===== src/rtl/operand_fetch_pkg.sv =====
// operand_fetch_pkg: register numbers, addressing modes, FSM states and step helper for operand fetch
package operand_fetch_pkg;
  localparam logic [3:0] REG_PC  = 4'd0;
  localparam logic [3:0] REG_SP  = 4'd1;
  localparam logic [3:0] REG_SR  = 4'd2;
  localparam logic [3:0] REG_CG1 = 4'd2;
  localparam logic [3:0] REG_CG2 = 4'd3;
  localparam logic [1:0] REGISTER               = 2'd0;
  localparam logic [1:0] INDEXED                = 2'd1;
  localparam logic [1:0] INDIRECT               = 2'd2;
  localparam logic [1:0] INDIRECT_AUTOINCREMENT = 2'd3;
  typedef enum logic [2:0] {IDLE, SRC_EXT, SRC_RD, DST_EXT, DST_RD, DONE} state_t;
  // PC and SP stay word aligned even for byte accesses
  function automatic logic [1:0] ainc_step_f(input logic bw, input logic [3:0] r);
    return (bw && r != REG_PC && r != REG_SP) ? 2'd1 : 2'd2;
  endfunction
endpackage


===== src/rtl/operand_ea_calc.sv =====
// operand_ea_calc: effective address = base (PC, zero for SR-absolute, or register) + extension word
module operand_ea_calc
  import operand_fetch_pkg::*;
(
  input  logic [3:0]  reg_i,
  input  logic [15:0] reg_val_i,
  input  logic [15:0] pc_val_i,
  input  logic [15:0] x_i,
  output logic [15:0] ea_o
);
  logic [15:0] base;
  always_comb base = reg_i == REG_PC ? pc_val_i : reg_i == REG_SR ? 16'd0 : reg_val_i;
  assign ea_o = base + x_i;
endmodule


===== src/rtl/operand_fetch.sv =====
// operand_fetch: MSP430 operand sequencer fetching extension words and memory operands for the ALU
module operand_fetch
  import operand_fetch_pkg::*;
(
  input  logic        clk,
  input  logic        rst,
  input  logic        start,
  input  logic        Format,
  input  logic        BW,
  input  logic [3:0]  srcA,
  input  logic [3:0]  dstA,
  input  logic [1:0]  As,
  input  logic        Ad,
  input  logic        srcGenerated,
  input  logic        dstGenerated,
  input  logic [15:0] src_cg,
  input  logic [15:0] dst_cg,
  input  logic [15:0] rsrc_val,
  input  logic [15:0] rdst_val,
  input  logic [15:0] pc_val,
  output logic [15:0] mem_addr,
  output logic        mem_rd,
  input  logic [15:0] mem_rdata,
  input  logic        mem_ready,
  output logic        pc_inc,
  output logic        ainc_en,
  output logic [3:0]  ainc_reg,
  output logic [1:0]  ainc_step,
  output logic [15:0] src_op,
  output logic [15:0] dst_op,
  output logic [15:0] dst_addr,
  output logic        dst_is_mem,
  output logic        busy,
  output logic        done
);
  state_t      state_q, state_d;
  logic        fmt_q, fmt_d, imm_q, imm_d, dext_q, dext_d, ainc_q, ainc_d, dst_is_mem_q, dst_is_mem_d;
  logic [3:0]  sreg_q, sreg_d, dreg_q, dreg_d, ainc_reg_q, ainc_reg_d;
  logic [1:0]  ainc_step_q, ainc_step_d;
  logic [15:0] addr_q, addr_d, src_op_q, src_op_d, dst_op_q, dst_op_d, dst_addr_q, dst_addr_d;
  logic        s_cg, s_ext, s_rd, d_ext, rdy;
  logic [3:0]  s_reg;
  logic [15:0] s_val, s_cgv, live_s, ea, op_v;
  // Format 1 routes its single operand through the source phase using dstA
  assign s_cg   = Format ? dstGenerated : srcGenerated;
  assign s_reg  = Format ? dstA : srcA;
  assign s_val  = Format ? rdst_val : rsrc_val;
  assign s_cgv  = Format ? dst_cg : src_cg;
  assign s_ext  = !s_cg && (As == INDEXED || (As == INDIRECT_AUTOINCREMENT && s_reg == REG_PC));
  assign s_rd   = !s_cg && As != REGISTER && !(As == INDIRECT_AUTOINCREMENT && s_reg == REG_PC);
  assign d_ext  = !Format && !dstGenerated && Ad;
  assign live_s = fmt_q ? rdst_val : rsrc_val;
  assign rdy    = mem_rd && mem_ready;
  operand_ea_calc u_ea (
    .reg_i    (state_q == DST_EXT ? dreg_q : sreg_q),
    .reg_val_i(state_q == DST_EXT ? rdst_val : live_s),
    .pc_val_i (pc_val),
    .x_i      (mem_rdata),
    .ea_o     (ea)
  );
  always_ff @(posedge clk) state_q <= rst ? IDLE : state_d;
  always_comb begin
    state_d = state_q;
    case (state_q)
      IDLE:    if (start) state_d = s_ext ? SRC_EXT : s_rd ? SRC_RD : d_ext ? DST_EXT : DONE;
      SRC_EXT: if (mem_ready) state_d = !imm_q ? SRC_RD : dext_q ? DST_EXT : DONE;
      SRC_RD:  if (mem_ready) state_d = dext_q ? DST_EXT : DONE;
      DST_EXT: if (mem_ready) state_d = DST_RD;
      DST_RD:  if (mem_ready) state_d = DONE;
      default: state_d = IDLE;
    endcase
  end
  always_comb begin
    mem_rd     = state_q inside {SRC_EXT, SRC_RD, DST_EXT, DST_RD};
    mem_addr   = (state_q == SRC_EXT || state_q == DST_EXT) ? pc_val : mem_rd ? addr_q : 16'd0;
    pc_inc     = !rst && rdy && (state_q == SRC_EXT || state_q == DST_EXT);
    ainc_en    = !rst && rdy && state_q == SRC_RD && ainc_q;
    busy       = state_q != IDLE;
    done       = state_q == DONE;
    ainc_reg   = ainc_reg_q;
    ainc_step  = ainc_step_q;
    src_op     = src_op_q;
    dst_op     = dst_op_q;
    dst_addr   = dst_addr_q;
    dst_is_mem = dst_is_mem_q;
  end
  always_comb begin
    fmt_d        = fmt_q;
    imm_d        = imm_q;
    dext_d       = dext_q;
    ainc_d       = ainc_q;
    sreg_d       = sreg_q;
    dreg_d       = dreg_q;
    ainc_reg_d   = ainc_reg_q;
    ainc_step_d  = ainc_step_q;
    addr_d       = addr_q;
    src_op_d     = src_op_q;
    dst_op_d     = dst_op_q;
    dst_addr_d   = dst_addr_q;
    dst_is_mem_d = dst_is_mem_q;
    op_v         = s_cg ? s_cgv : s_val;
    if (state_q == IDLE && start) begin
      fmt_d        = Format;
      sreg_d       = s_reg;
      dreg_d       = dstA;
      imm_d        = s_ext && As == INDIRECT_AUTOINCREMENT;
      dext_d       = d_ext;
      ainc_d       = s_rd && As == INDIRECT_AUTOINCREMENT;
      ainc_reg_d   = ainc_d ? s_reg : 4'd0;
      ainc_step_d  = ainc_d ? ainc_step_f(BW, s_reg) : 2'd0;
      addr_d       = s_val;
      src_op_d     = (!Format && (s_cg || As == REGISTER)) ? op_v : 16'd0;
      dst_op_d     = Format ? ((s_cg || As == REGISTER) ? op_v : 16'd0) : dstGenerated ? dst_cg : rdst_val;
      dst_addr_d   = (Format && s_rd && !s_ext) ? s_val : 16'd0;
      dst_is_mem_d = Format ? (!s_cg && As != REGISTER) : d_ext;
    end else if (rdy && state_q == SRC_EXT) begin
      if (imm_q) begin
        if (fmt_q) begin
          dst_op_d   = mem_rdata;
          dst_addr_d = pc_val;
        end else
          src_op_d = mem_rdata;
      end else begin
        addr_d = ea;
        if (fmt_q) dst_addr_d = ea;
      end
    end else if (rdy && state_q == SRC_RD) begin
      if (fmt_q) dst_op_d = mem_rdata;
      else src_op_d = mem_rdata;
    end else if (rdy && state_q == DST_EXT) begin
      addr_d     = ea;
      dst_addr_d = ea;
    end else if (rdy && state_q == DST_RD)
      dst_op_d = mem_rdata;
  end
  always_ff @(posedge clk) begin
    if (rst) begin
      fmt_q        <= 1'b0;
      imm_q        <= 1'b0;
      dext_q       <= 1'b0;
      ainc_q       <= 1'b0;
      sreg_q       <= 4'd0;
      dreg_q       <= 4'd0;
      ainc_reg_q   <= 4'd0;
      ainc_step_q  <= 2'd0;
      addr_q       <= 16'd0;
      src_op_q     <= 16'd0;
      dst_op_q     <= 16'd0;
      dst_addr_q   <= 16'd0;
      dst_is_mem_q <= 1'b0;
    end else begin
      fmt_q        <= fmt_d;
      imm_q        <= imm_d;
      dext_q       <= dext_d;
      ainc_q       <= ainc_d;
      sreg_q       <= sreg_d;
      dreg_q       <= dreg_d;
      ainc_reg_q   <= ainc_reg_d;
      ainc_step_q  <= ainc_step_d;
      addr_q       <= addr_d;
      src_op_q     <= src_op_d;
      dst_op_q     <= dst_op_d;
      dst_addr_q   <= dst_addr_d;
      dst_is_mem_q <= dst_is_mem_d;
    end
  end
endmodule


===== config.mk =====
export PLATFORM = ihp-sg13g2
export DESIGN_NAME = operand_fetch
export DESIGN_NICKNAME = d
export VERILOG_FILES = /design/src/rtl/operand_fetch_pkg.sv /design/src/rtl/operand_ea_calc.sv /design/src/rtl/operand_fetch.sv
export SDC_FILE = /design/constraint.sdc
export NUM_CORES = 1
export LEC_CHECK = 0
export ABC_CLOCK_PERIOD_IN_PS = 2540
export BUFFER_PORTS_ARGS = -buffer_cell sg13g2_buf_4
export CAP_MARGIN = 25
export CORE_MARGIN = 20
export CORE_UTILIZATION = 25
export CTS_CLUSTER_SIZE = 5
export DETAILED_ROUTE_END_ITERATION = 10
export PLACE_DENSITY_LB_ADDON = 0.05
export REMOVE_ABC_BUFFERS = 1
export SYNTH_ARGS = -nofsm -noshare
export SYNTH_HDL_FRONTEND = slang
export SYNTH_SLANG_ARGS = --single-unit

===== constraint.sdc =====
create_clock -name clk -period 2.54 [get_ports clk]
set_clock_uncertainty 0.2 [all_clocks]
set_input_delay 0.127 -clock clk [delete_from_list [all_inputs] [get_ports clk]]
set_output_delay 0.127 -clock clk [all_outputs]
set_load 0.02 [all_outputs]

== Word level (Yosys, flattened, before mapping) ==
Cells that the tools add are included.
Widths: inputs -> output; s select.
Word-level totals
  input bits: 115
  output and inout port bits: 76
  word-level logic and storage cells: 136
  register bits after elaboration: 86
Operators by class
  equal/unequal tests: 19
  reduce and logical (&&, ||, !) cells: 48
  muxes and demuxes: 54
  add/subtract/negate cells: 1
Operators by type and width (number)
  $mux 16: 36
  $mux 3: 10
  $logic_and 1x1->1: 23
  $add 16x16->16: 1
  $pmux 3 s5: 1
  $mux 4: 3
  $ne 3x3->1 const B: 4
  $reduce_bool 4->1: 3
  $ne 2x2->1 const B: 5
  $reduce_and 3->1: 3
  $reduce_bool 3->1: 3
  $logic_not 4->1: 2
  $eq 3x2->1 const B: 2
  $eq 3x3->1 const B: 2
  $logic_not 1->1: 6
  $reduce_and 5->1: 1
  $eq 4x2->1 const B: 1
  $mux 2: 2
  $ne 4x1->1 const B: 1
  $ne 4x4->1 const B: 1
  $eq 3x1->1 const B: 1
  $logic_not 3->1: 1
  $logic_or 1x1->1: 3
  $eq 2x1->1 const B: 1
  other kinds (5): 6

== Depth between registers and ports, before layout ==
Gate-level depths: netlist (run 1).
  depth after elaboration: 10
  gate-level depth with buffers: 17
  mapped depth without buffers: 11

== Hierarchy ==
Synthesis (run 1) repeated with hierarchy kept, for this count alone.
Second synthesis, totals
  cell total of the unflattened synthesis: 1004
  area total of the unflattened synthesis: 13702.6 um2
Modules (own cells, without submodules)
  operand_fetch: times used 1, area each 11692.3 um2, cells an instance 796, sequential area each 4213.0 um2
  operand_ea_calc: times used 1, area each 2010.3 um2, cells an instance 208, sequential area each 0.0 um2

== Least setup slack after synthesis (run 1) ==
OpenSTA, ideal clock, no wires.
  path kind: register to register
  start point: register state_q[2]
  end point: register addr_q[14]
  required time: 2.214 ns
  clock period less this slack: 2.390 ns
  stages on the path, launching flop included: 18
  setup slack: 0.150 ns
  setup time: 0.126 ns
  arrival: 2.064 ns
  path buffers: 6
  cell sequence: dfrbpq_1 buf_16 nand3b_1 buf_8 buf_8 buf_8 a221oi_1 mux2_1 xnor2_1 and2_1 and3_1 buf_1 nand3_1 buf_2 a21o_1 a21oi_1 mux2_1 o21ai_1
On the way
  cells in the longest elaborated chain, start to end: 10
  elaborated cells between the ends (all ways): 27
  classes of those cells: add/sub: 1; eq/ne: 7; mux: 9; reduce/logical: 10
Ends and longest elaborated chain
  start, declared: RTL line operand_fetch.sv:36  | state_t state_q, state_d;
  start signal, assigned: RTL line operand_fetch.sv:61  | always_ff @(posedge clk) state_q <= rst ? IDLE : state_d;
  $eq 3x2->1
  $mux 4: RTL line operand_fetch.sv:55  | .reg_i (state_q == DST_EXT ? dreg_q : sreg_q),
  $eq 4x2->1: RTL line operand_ea_calc.sv:12  | always_comb base = reg_i == REG_PC ? pc_val_i : reg_i == REG_SR ? 16'd0 : reg_val_i;
  $mux 16 (2 in a row): RTL line operand_ea_calc.sv:12
  $add 16x16->16: RTL line operand_ea_calc.sv:13  | assign ea_o = base + x_i;
  $mux 16: RTL line operand_fetch.sv:130  | end else if (rdy && state_q == DST_EXT) begin
  $mux 16: RTL line operand_fetch.sv:127  | end else if (rdy && state_q == SRC_RD) begin
  $mux 16: RTL line operand_fetch.sv:116  | end else if (rdy && state_q == SRC_EXT) begin
  $mux 16: RTL line operand_fetch.sv:102  | if (state_q == IDLE && start) begin
  end signal, assigned: RTL line operand_fetch.sv:160  | addr_q <= addr_d;
  end, declared: RTL line operand_fetch.sv:40  | logic [15:0] addr_q, addr_d, src_op_q, src_op_d, dst_op_q, dst_op_d, dst_addr_q, dst_addr_d;
Several ways; a longest one is shown, not always the timed one. The select of a mux whose other input is x is not followed.
A chain may end at the register's enable or synchronous reset.

== Final worst setup path (run 1) ==
  start point: register state_q[2]
  end point: register dst_addr_q[15], in the netlist dst_addr[15]
On the way
  cells in the longest elaborated chain, start to end: 10
  elaborated cells between the ends (all ways): 28
  classes of those cells: add/sub: 1; eq/ne: 7; mux: 10; reduce/logical: 10
Ends and longest elaborated chain
  $eq 3x2->1
  $mux 4: RTL line operand_fetch.sv:55
  $eq 4x2->1: RTL line operand_ea_calc.sv:12
  $mux 16 (2 in a row): RTL line operand_ea_calc.sv:12
  $add 16x16->16: RTL line operand_ea_calc.sv:13
  $mux 16 (on tied branches): RTL line operand_fetch.sv:130, operand_fetch.sv:125
  $mux 16 (on tied branches): RTL line operand_fetch.sv:127, operand_fetch.sv:117
  $mux 16: RTL line operand_fetch.sv:116
  $mux 16: RTL line operand_fetch.sv:102
  end signal, assigned: RTL line operand_fetch.sv:163  | dst_addr_q <= dst_addr_d;
  end, declared: RTL line operand_fetch.sv:40
Several ways; a longest one is shown, not always the timed one. The select of a mux whose other input is x is not followed.

==> results of run 1 <==
==> worst max-delay path: cells and delay by family (launching register included) <==
kind / cells / cell delay [ns]
muxes: 1 / 0.21
and+or+nand+nor: 4 / 0.49
buffers and inverters: 4 / 0.44
DFF: 1 / 0.18
AOI/OAI and AO/OA: 6 / 0.78
==> repair_timing <==
item	CTS	global route
setup buffers	1	25
pin swaps	1	30
hold buffers	47	0
setup endpoints to repair	2	19
gates resized for setup	0	27
endpoints found under the hold margin	63	0
==> cells in the final DEF, fill, tap and decap left out, types with 65 or more instances in the layout <==
master	count
a21oi_1	98
a221oi_1	73
buf_1	149
buf_4	197
dfrbpq_1	85
inv_1	65
nor2_1	113
nor3_1	65
tiehi	86
==> final timing paths <==
path / start / to / slack, ns / depth (start not counted)
worst min-delay path: src_cg[14] / src_op[14] / 0.04 / 5
worst min register to register: addr_q[2] / addr_q[2] / 0.10 / 2
worst max register to register: state_q[2] / dst_addr[15] / 0.09 / 15
worst max-delay path: state_q[2] / dst_addr[15] / 0.09 / 15
==> logic make-up after synthesis <==
kind of cell / count (synthesis) / synth area share, %
AND/OR/NAND/NOR: 446 / 28.6
XOR/XNOR: 22 / 2.34
flip-flops: 86 / 30.8
AO/OA/AOI/OAI: 273 / 21.8
other: 1 / 0.0531
multiplexers: 55 / 7.34
buffers and inverters: 161 / 9.03
==> metrics by stage <==
step | cell area [sq um] | utilization, % | total power [uW]
2_1_floorplan | 13300 | - | 5250
3_3_place_gp | 17300 | 32.1 | 7170
3_5_place_dp | 17300 | 32.1 | 7170
4_1_cts | 18800 | 35.0 | 8740
5_1_grt | 19100 | 35.6 | 9470
6_report | 19100 | 35.6 | 8840
==> metal layers <==
metal / vias up / wire length (microns) / track usage [%]
Metal1: 4490 / - / -
Metal2: 3971 / 22500 / 17.9
Metal3: 129 / 24900 / 15.5
Metal4: 3 / 817 / 0.0341
Metal5: - / 9 / 0
==> power breakdown <==
| part | switching, uW | internal [uW] |
|---|---|---|
| sequential | 164 | 2430 |
| combinational | 2670 | 2100 |
| clock | 523 | 956 |
| total | 3350 | 5480 |
==> cell type report <==
class	count	area (sq um)
Clock buffer	17	749
Multi-Input combinational cell	796	8260
Tie cell	86	624
Clock inverter	10	54.4
Sequential cell	86	4210
Fill cell	3674	34700
Timing Repair Buffer	411	4930
Inverter	55	299
==> impl_metrics.ini, run 1 <==
[timing]
relSlewSlack_pct = 80.0
post-route-period-util_pct = 96.3
fin_tns_setup_ns = 0
timing.fmax_mhz = 409
fin_crit_ns = 2.45
fanout_violations = 1
holdWs_ns = 0.0351
hold_viol = 0
fin_ws_ns = 0.0942
worst_slew_pin_slew_ns = 0.501
slew_violations = 0
setup_violations = 0

[global_routing]
grt_max_degree = 17
grt_usage_pct = 8.32
grt_remaining_overflow = 0
grt_pass1_vias = 9170
grt_pass1_wl_microns = 69200
antenna_found_initial = 0

[floorplan]
io_pins = 191
die_x_microns = 274
fp.coreArea_sq_um = 53800
dieArea_sq_um = 75000
num_rows = 61
die_h_microns = 274
tapcell.inserted = 0
start_util_pct = 25.4

[synthesis]
synth_cell_types = 38
synth_common_cells = nor2_1 (116), a21oi_1 (102), buf_1 (92), dfrbpq_1 (86), a221oi_1 (73)
synth_top_cell_by_area = dfrbpq_1
ys_seq_area_share_pct = 30.8
yosysWarnings = 1
synth_cells = 1044
synth_top_area_share_pct = 30.8
synth_flop_cell = dfrbpq_1
avgSynthCellArea_sq_um = 13.1
synth_area_leaders = dfrbpq_1 (31%), a221oi_1 (7.8%), mux2_1 (6.9%), a21oi_1 (6.8%), nor2_1 (6.2%)
syn_area_sq_um = 13700
synth.most_common_cell = nor2_1
ys_ff_latch = 86

[clock_tree]
clk_pin_slew_ns = 0.03
cts_max_level = 4
numCtsBuffers = 17
ctsLongestPathBuffers = 2
worstSkewPairLatency_ns = 0.30
cts_tree = built
cts.sinks = 86
cts_root_buffer = buf_8

[worst_setup_path]
cp_slowest_cell = mux2_2
required_ns = 2.51
worstSetupStartpointType = register
cp.arrival_ns = 2.41
critical_path.max_fanout = 8
worstPathCellList = nand3b_1 > buf_2 > mux2_2 > buf_8 > buf_1 > a21oi_2 > nor2_2 > a221oi_1 > o21ai_1 > buf_1 > a21oi_2 > a22oi_1 > nor4_2 > nand3_1 > a221oi_1
critPathKind = register to register
crit_path_end_kind = register
max_stage_delay_ns = 0.21

[placement]
dp_slack_ns = -0.00584
portBuffers = 190
dp_cells = 1361
dpl.hpwl_microns = 40500
gp_congestion = 0.549

[route]
drt-initial-drc-count = 306
via_per_inst = 5.88
firstDrtPassIters = 4
avgRoutedWirePerCell_microns = 33.0
drt_wl_total_microns = 48300
ant_nets = 0
drc = 0
dr_total_vias = 8593

[finish]
fin_cells = 1461
area_delta_synth_final_pct = 40.0
drive_gt1_share_pct = 17.8
n_antenna_cell = 0
nets = 1568

[pwr]
powerDensity_nw_per_um2 = 462
p_leak_uw = 2.26
vdd_drop_max_mv = 4.40

[run]
cap_violations = 0

[min_path]
hold_class = primary input to register

[status]
failed_checks = fanout limit
status = complete, but fails checks
Note: power is estimated with default switching activity, not from simulation.
==> run 2: changes to the inputs <==
- SYNTH_HIERARCHICAL: not set -> 1
==> impl_metrics.ini, run 2 <==
[worst_setup_path]
critical_path.max_fanout = 6
cp.arrival_ns = 2.75
timing.rr.end = dst_addr[12]
critPathKind = register to register
crit_path_end_kind = register
worstSetupStartpointType = register
crit_start = state_q[0]
required_ns = 2.50
r2r_cells = 17
reg2reg_from = state_q[0]
r2r_slack_ns = -0.24
crit_end = dst_addr[12]

[timing]
fin_tns_setup_ns = -3.35
post-route-period-util_pct = 110
fin_crit_ns = 2.78
grt_setup_unrepaired = true
timing.fmax_mhz = 359
hold_viol = 0
fin_ws_ns = -0.244
relSlewSlack_pct = 78.7
slew_violations = 0
fanout_violations = 1
setup_violations = 22
worst_slew_pin_slew_ns = 0.533

[global_routing]
antenna_found_initial = 0
grt_remaining_overflow = 0
grt_pass1_wl_microns = 71100
grt_max_degree = 17
grt_usage_pct = 8.48
grt_pass1_vias = 9423

[floorplan]
die_x_microns = 274
fp.coreArea_sq_um = 53900
die_h_microns = 274
start_util_pct = 25.4
dieArea_sq_um = 75100
io_pins = 191
tapcell.inserted = 0
num_rows = 61

[route]
drc = 0
via_per_inst = 5.72
drt_wl_total_microns = 49200
drt-initial-drc-count = 396
ant_nets = 0
dr_total_vias = 8815
firstDrtPassIters = 4
avgRoutedWirePerCell_microns = 31.9

[pwr]
combPwrFrac_pct = 52.2
p_switching_uw = 3160
pwr-share-clk_pct = 16.9
p_leak_uw = 2.20
vdd_drop_max_mv = 12.8
pwr-share-seq_pct = 30.9
internal_power_uw = 5650
switching_share_pct = 35.9
powerDensity_nw_per_um2 = 432

[synthesis]
syn_area_sq_um = 13700
synth_cells = 1004
synthMuxAreaShare_pct = 13.0
ys_ff_latch = 86
yosys.area_share.simple_pct = 24.4
synth_compound_area_share_pct = 20.4
synth_flop_cell = dfrbpq_1
synth_top_area_share_pct = 30.7
synth_area_leaders = dfrbpq_1 (31%), mux2_1 (13%), a21oi_1 (6.2%), a221oi_1 (5.9%), nand2_1 (5.6%)
synth_cell_types = 38
avgSynthCellArea_sq_um = 13.6
synth_top_cell_by_area = dfrbpq_1
ys_seq_area_share_pct = 30.7
synth_common_cells = nand2_1 (106), mux2_1 (97), a21oi_1 (93), dfrbpq_1 (86), inv_1 (74)
synth_xor_area_share_pct = 2.33
synth_comb_area_leader = simple AND/OR/NAND/NOR gates
yosysWarnings = 4
synth.most_common_cell = nand2_1

[clock_tree]
worstSkewPairLatency_ns = 0.31
cts_tree = built
cts_root_buffer = buf_8
cts.sinks = 86
ctsLongestPathBuffers = 2
numCtsBuffers = 17
clk_pin_slew_ns = 0.03
cts_max_level = 4

[finish]
fin_util_pct = 37.9
layout_common_cells = buf_1 (231), buf_4 (194), nand2_1 (101)
multiInputGateArea_sq_um = 8430
area_delta_synth_final_pct = 49.0
fillers = 3606
ff_latch_area_sq_um = 4210
drive_gt1_share_pct = 17.4
final_common_cell = buf_1
nets = 1649
n_antenna_cell = 0
fin_cells = 1542

[min_path]
hold_class = primary input to register

[placement]
portBuffers = 190
gp_congestion = 0.535
dp_cells = 1394
dpl.hpwl_microns = 40400

[run]
cap_violations = 0

[status]
status = complete, but fails checks
failed_checks = fanout limit, setup timing
[run 2: changes by cell type after synthesis, sizes merged, moves of 18 or more]
cell	previous run	this run
a22oi	22	42
and2	50	15
inv	55	74
mux2	55	98
nand2	61	106
nand3	37	9
nand3b	2	20
nand4	3	21
nor2	118	64
nor3	66	22
nor4	10	29
o21ai	60	40
[run 2: final cells by class]
class | count | share of cell area [%]
clock buffers | 17 | 3.67
flip-flops and latches | 86 | 20.6
repair buffers | 518 | 29.1
multi-input cells | 751 | 41.3
tie cells | 86 | 3.06
clock inverters | 10 | 0.267
inverters | 74 | 1.99
[run 2: metal layers]
| layer | GRT usage [%] | vias up | wire (microns) |
|---|---|---|---|
| Metal1 | - | 4621 | - |
| Metal3 | 15.7 | 104 | 25000 |
| Metal5 | 0 | - | 0 |
| Metal2 | 18.4 | 4090 | 23500 |
| Metal4 | 0.0455 | 0 | 754 |
[run 2: per-stage QoR]
step	setup slack [ns]	instance area (sq um)	total power, uW	hold WS (ns)
6_report	-0.244	20400	8810	0.0200
4_1_cts	-0.215	20200	8780	0.00161
2_1_floorplan	-1.12	13500	5080	-0.0203
3_3_place_gp	-0.274	17800	7040	0.0847
3_5_place_dp	-0.363	17800	7030	0.0874
5_1_grt	-0.432	20400	9410	0.0264
[run 2: worst min-delay path by stage]
stage                            to         from  slack (ns)  cells past startpoint
after floorplan           addr_q[0]          rst       -0.02                      1
after CTS                 dst_op[5]  rdst_val[5]       0.002                      4
after global placement    addr_q[2]    addr_q[2]        0.08                      2
final                     dst_op[5]  rdst_val[5]        0.02                      4
after detailed placement  addr_q[2]    addr_q[2]        0.09                      2
after global routing      dst_op[4]  rdst_val[4]        0.03                      4
[run 2: kinds of logic after synthesis]
family	count (synthesis)
XOR/XNOR	22
AO/OA/AOI/OAI	256
buffers and inverters	166
flip-flops	86
multiplexers	98
AND/OR/NAND/NOR	375
other	1
[run 2: critical path, cell delays in order, from the launching register on]
cell,delay [ns]
dfrbpq_1,0.18
nor2b_2,0.11
nand2_2,0.06
buf_4,0.09
mux2_1,0.12
or3_2,0.23
mux2_1,0.16
and2_1,0.08
or3_1,0.19
nor4_2,0.19
nor4_2,0.10
o21ai_1,0.15
and3_2,0.21
a21oi_2,0.04
nor4_2,0.17
a21o_1,0.14
a21oi_1,0.06
a221oi_1,0.13
[run 2: power groups by stage]
stage	Sequential, uW	Clock (uW)	Combinational [uW]
final	2720	1490	4600
after global routing	2770	1590	5050
after floorplan	2890	0	2200
after CTS	2730	1530	4520
after global placement	2740	0	4300
after detailed placement	2740	0	4290
[run 2: repair_timing]
item,in CTS,in global routing
setup buffers,18,25
hold endpoints to repair,64,1
cloned,0,0
pin swaps,35,23
setup endpoints to repair,20,41
resized for setup,27,11
hold buffers,78,1
==> run 3: changes to the inputs <==
- ABC_CLOCK_PERIOD_IN_PS: 2540 -> not set
- TNS_END_PERCENT: not set -> 20
==> impl_metrics.ini, run 3 (synthesized netlist as in run 2, its figures left out) <==
[status]
status = complete, but fails checks
failed_checks = fanout limit, setup timing

[worst_setup_path]
critPathKind = register to register
worstSetupStartpointType = register
cp.arrival_ns = 2.78
crit_path_end_kind = register
required_ns = 2.53
critical_path.max_fanout = 6

[timing]
post-route-period-util_pct = 110
slew_violations = 0
fanout_violations = 1
worst_slew_pin_slew_ns = 0.836
fin_crit_ns = 2.80
hold_viol = 0
grt_setup_unrepaired = true
timing.fmax_mhz = 357
relSlewSlack_pct = 66.7
fin_ws_ns = -0.259
setup_violations = 18

[finish]
fin_cells = 1510
multiInputGateArea_sq_um = 8380
fillers = 3605
ff_latch_area_sq_um = 4210
layout_common_cells = buf_1 (198), buf_4 (194), nand2_1 (103)
drive_gt1_share_pct = 17.2
final_common_cell = buf_1
n_antenna_cell = 0
fin_area_sq_um = 20100
area_delta_synth_final_pct = 46.8
nets = 1617

[route]
ant_nets = 0
via_per_inst = 5.73
route.metal3.wl_microns = 24900
drc = 0
firstDrtPassIters = 4
dr_total_vias = 8646
drt_wl_total_microns = 48700
metal2Wirelength_microns = 23200
drt-initial-drc-count = 395
routed-wl-metal4_microns = 638
avgRoutedWirePerCell_microns = 32.3

[clock_tree]
cts_root_buffer = buf_8
cts_max_level = 4
ctsLongestPathBuffers = 2
clk_pin_slew_ns = 0.03
worstSkewPairLatency_ns = 0.31
cts.sinks = 86
cts_tree = built
numCtsBuffers = 17

[global_routing]
grt_remaining_overflow = 0
grt_pass1_vias = 9372
antenna_found_initial = 0
grt_usage_pct = 8.46
grt_max_degree = 17
grt_pass1_wl_microns = 70900

[floorplan]
dieArea_sq_um = 75100
die_x_microns = 274
die_h_microns = 274
tapcell.inserted = 0
num_rows = 61
fp.coreArea_sq_um = 53900
io_pins = 191
start_util_pct = 25.4

[run]
cap_violations = 0

[placement]
portBuffers = 190
dp_cells = 1394
dpl.hpwl_microns = 40400
gp_congestion = 0.535
postPlaceCellArea_sq_um = 17800
dp_slack_ns = -0.363

[pwr]
vdd_drop_max_mv = 12.9
p_leak_uw = 2.22
powerDensity_nw_per_um2 = 431

[min_path]
hold_class = primary input to register
run 3: where the power goes:
| group | internal (uW) | switching [uW] |
|---|---|---|
| Combinational | 2090 | 2370 |
| Sequential | 2520 | 200 |
| Clock | 956 | 532 |
run 3: metrics by stage:
stage | hold slack, ns | total power (uW) | util (%) | setup TNS, ns
global route | 0.0264 | 9270 | 37.3 | -7.03
CTS | 0.00161 | 8730 | 37.2 | -2.47
global placement | 0.0847 | 7040 | 33.0 | -3.73
finish | 0.0210 | 8670 | 37.3 | -3.30
detailed placement | 0.0874 | 7030 | 33.0 | -5.07
floorplan | -0.0203 | 5080 | - | -32.47
run 3: worst max-delay path: stages, from the launching register on:
cell	delay (ns)
dfrbpq_1	0.18
nor2b_2	0.12
nand2_2	0.06
buf_4	0.09
mux2_1	0.12
or3_2	0.23
mux2_2	0.18
and2_1	0.09
or3_1	0.19
nor4_2	0.21
nor4_2	0.10
o21ai_1	0.18
buf_1	0.11
nand3_1	0.10
a221oi_1	0.14
nor4_2	0.09
buf_1	0.08
mux2_1	0.11
nand2_1	0.04
a21oi_1	0.06
run 3: final timing paths:
path	startpoint	end	slack (ns)	depth (start not counted)
worst max register to register	state_q[0]	addr_q[12]	-0.26	19
worst max-delay path	state_q[0]	addr_q[12]	-0.26	19
worst min-delay path	rdst_val[5]	dst_op[5]	0.02	4
worst min register to register	addr_q[1]	addr_q[1]	0.09	2
run 3: layer usage:
metal   global-route usage [%]  vias to the layer above  share of wire, %
Metal1                       -                     4561                 -
Metal2                    18.3                     3983                48
Metal3                    15.7                      102                51
Metal4                  0.0455                        0               1.3
Metal5                       0                        -                 0
run 3: final cells by class:
cell class	count	share of cell area, %
timing repair buffer	486	28.3
clock buffer	17	3.72
clock inverter	10	0.271
inverter	74	2.02
tie	86	3.10
multi-input combinational	751	41.7
sequential	86	20.9
run 3: what timing repair did:
item,in CTS,in global routing
resized for setup,23,7
cloned,0,0
hold buffers,78,1
pin swaps,26,10
endpoints found under the setup margin,20,39
hold endpoints to repair,64,1
setup buffers,8,3
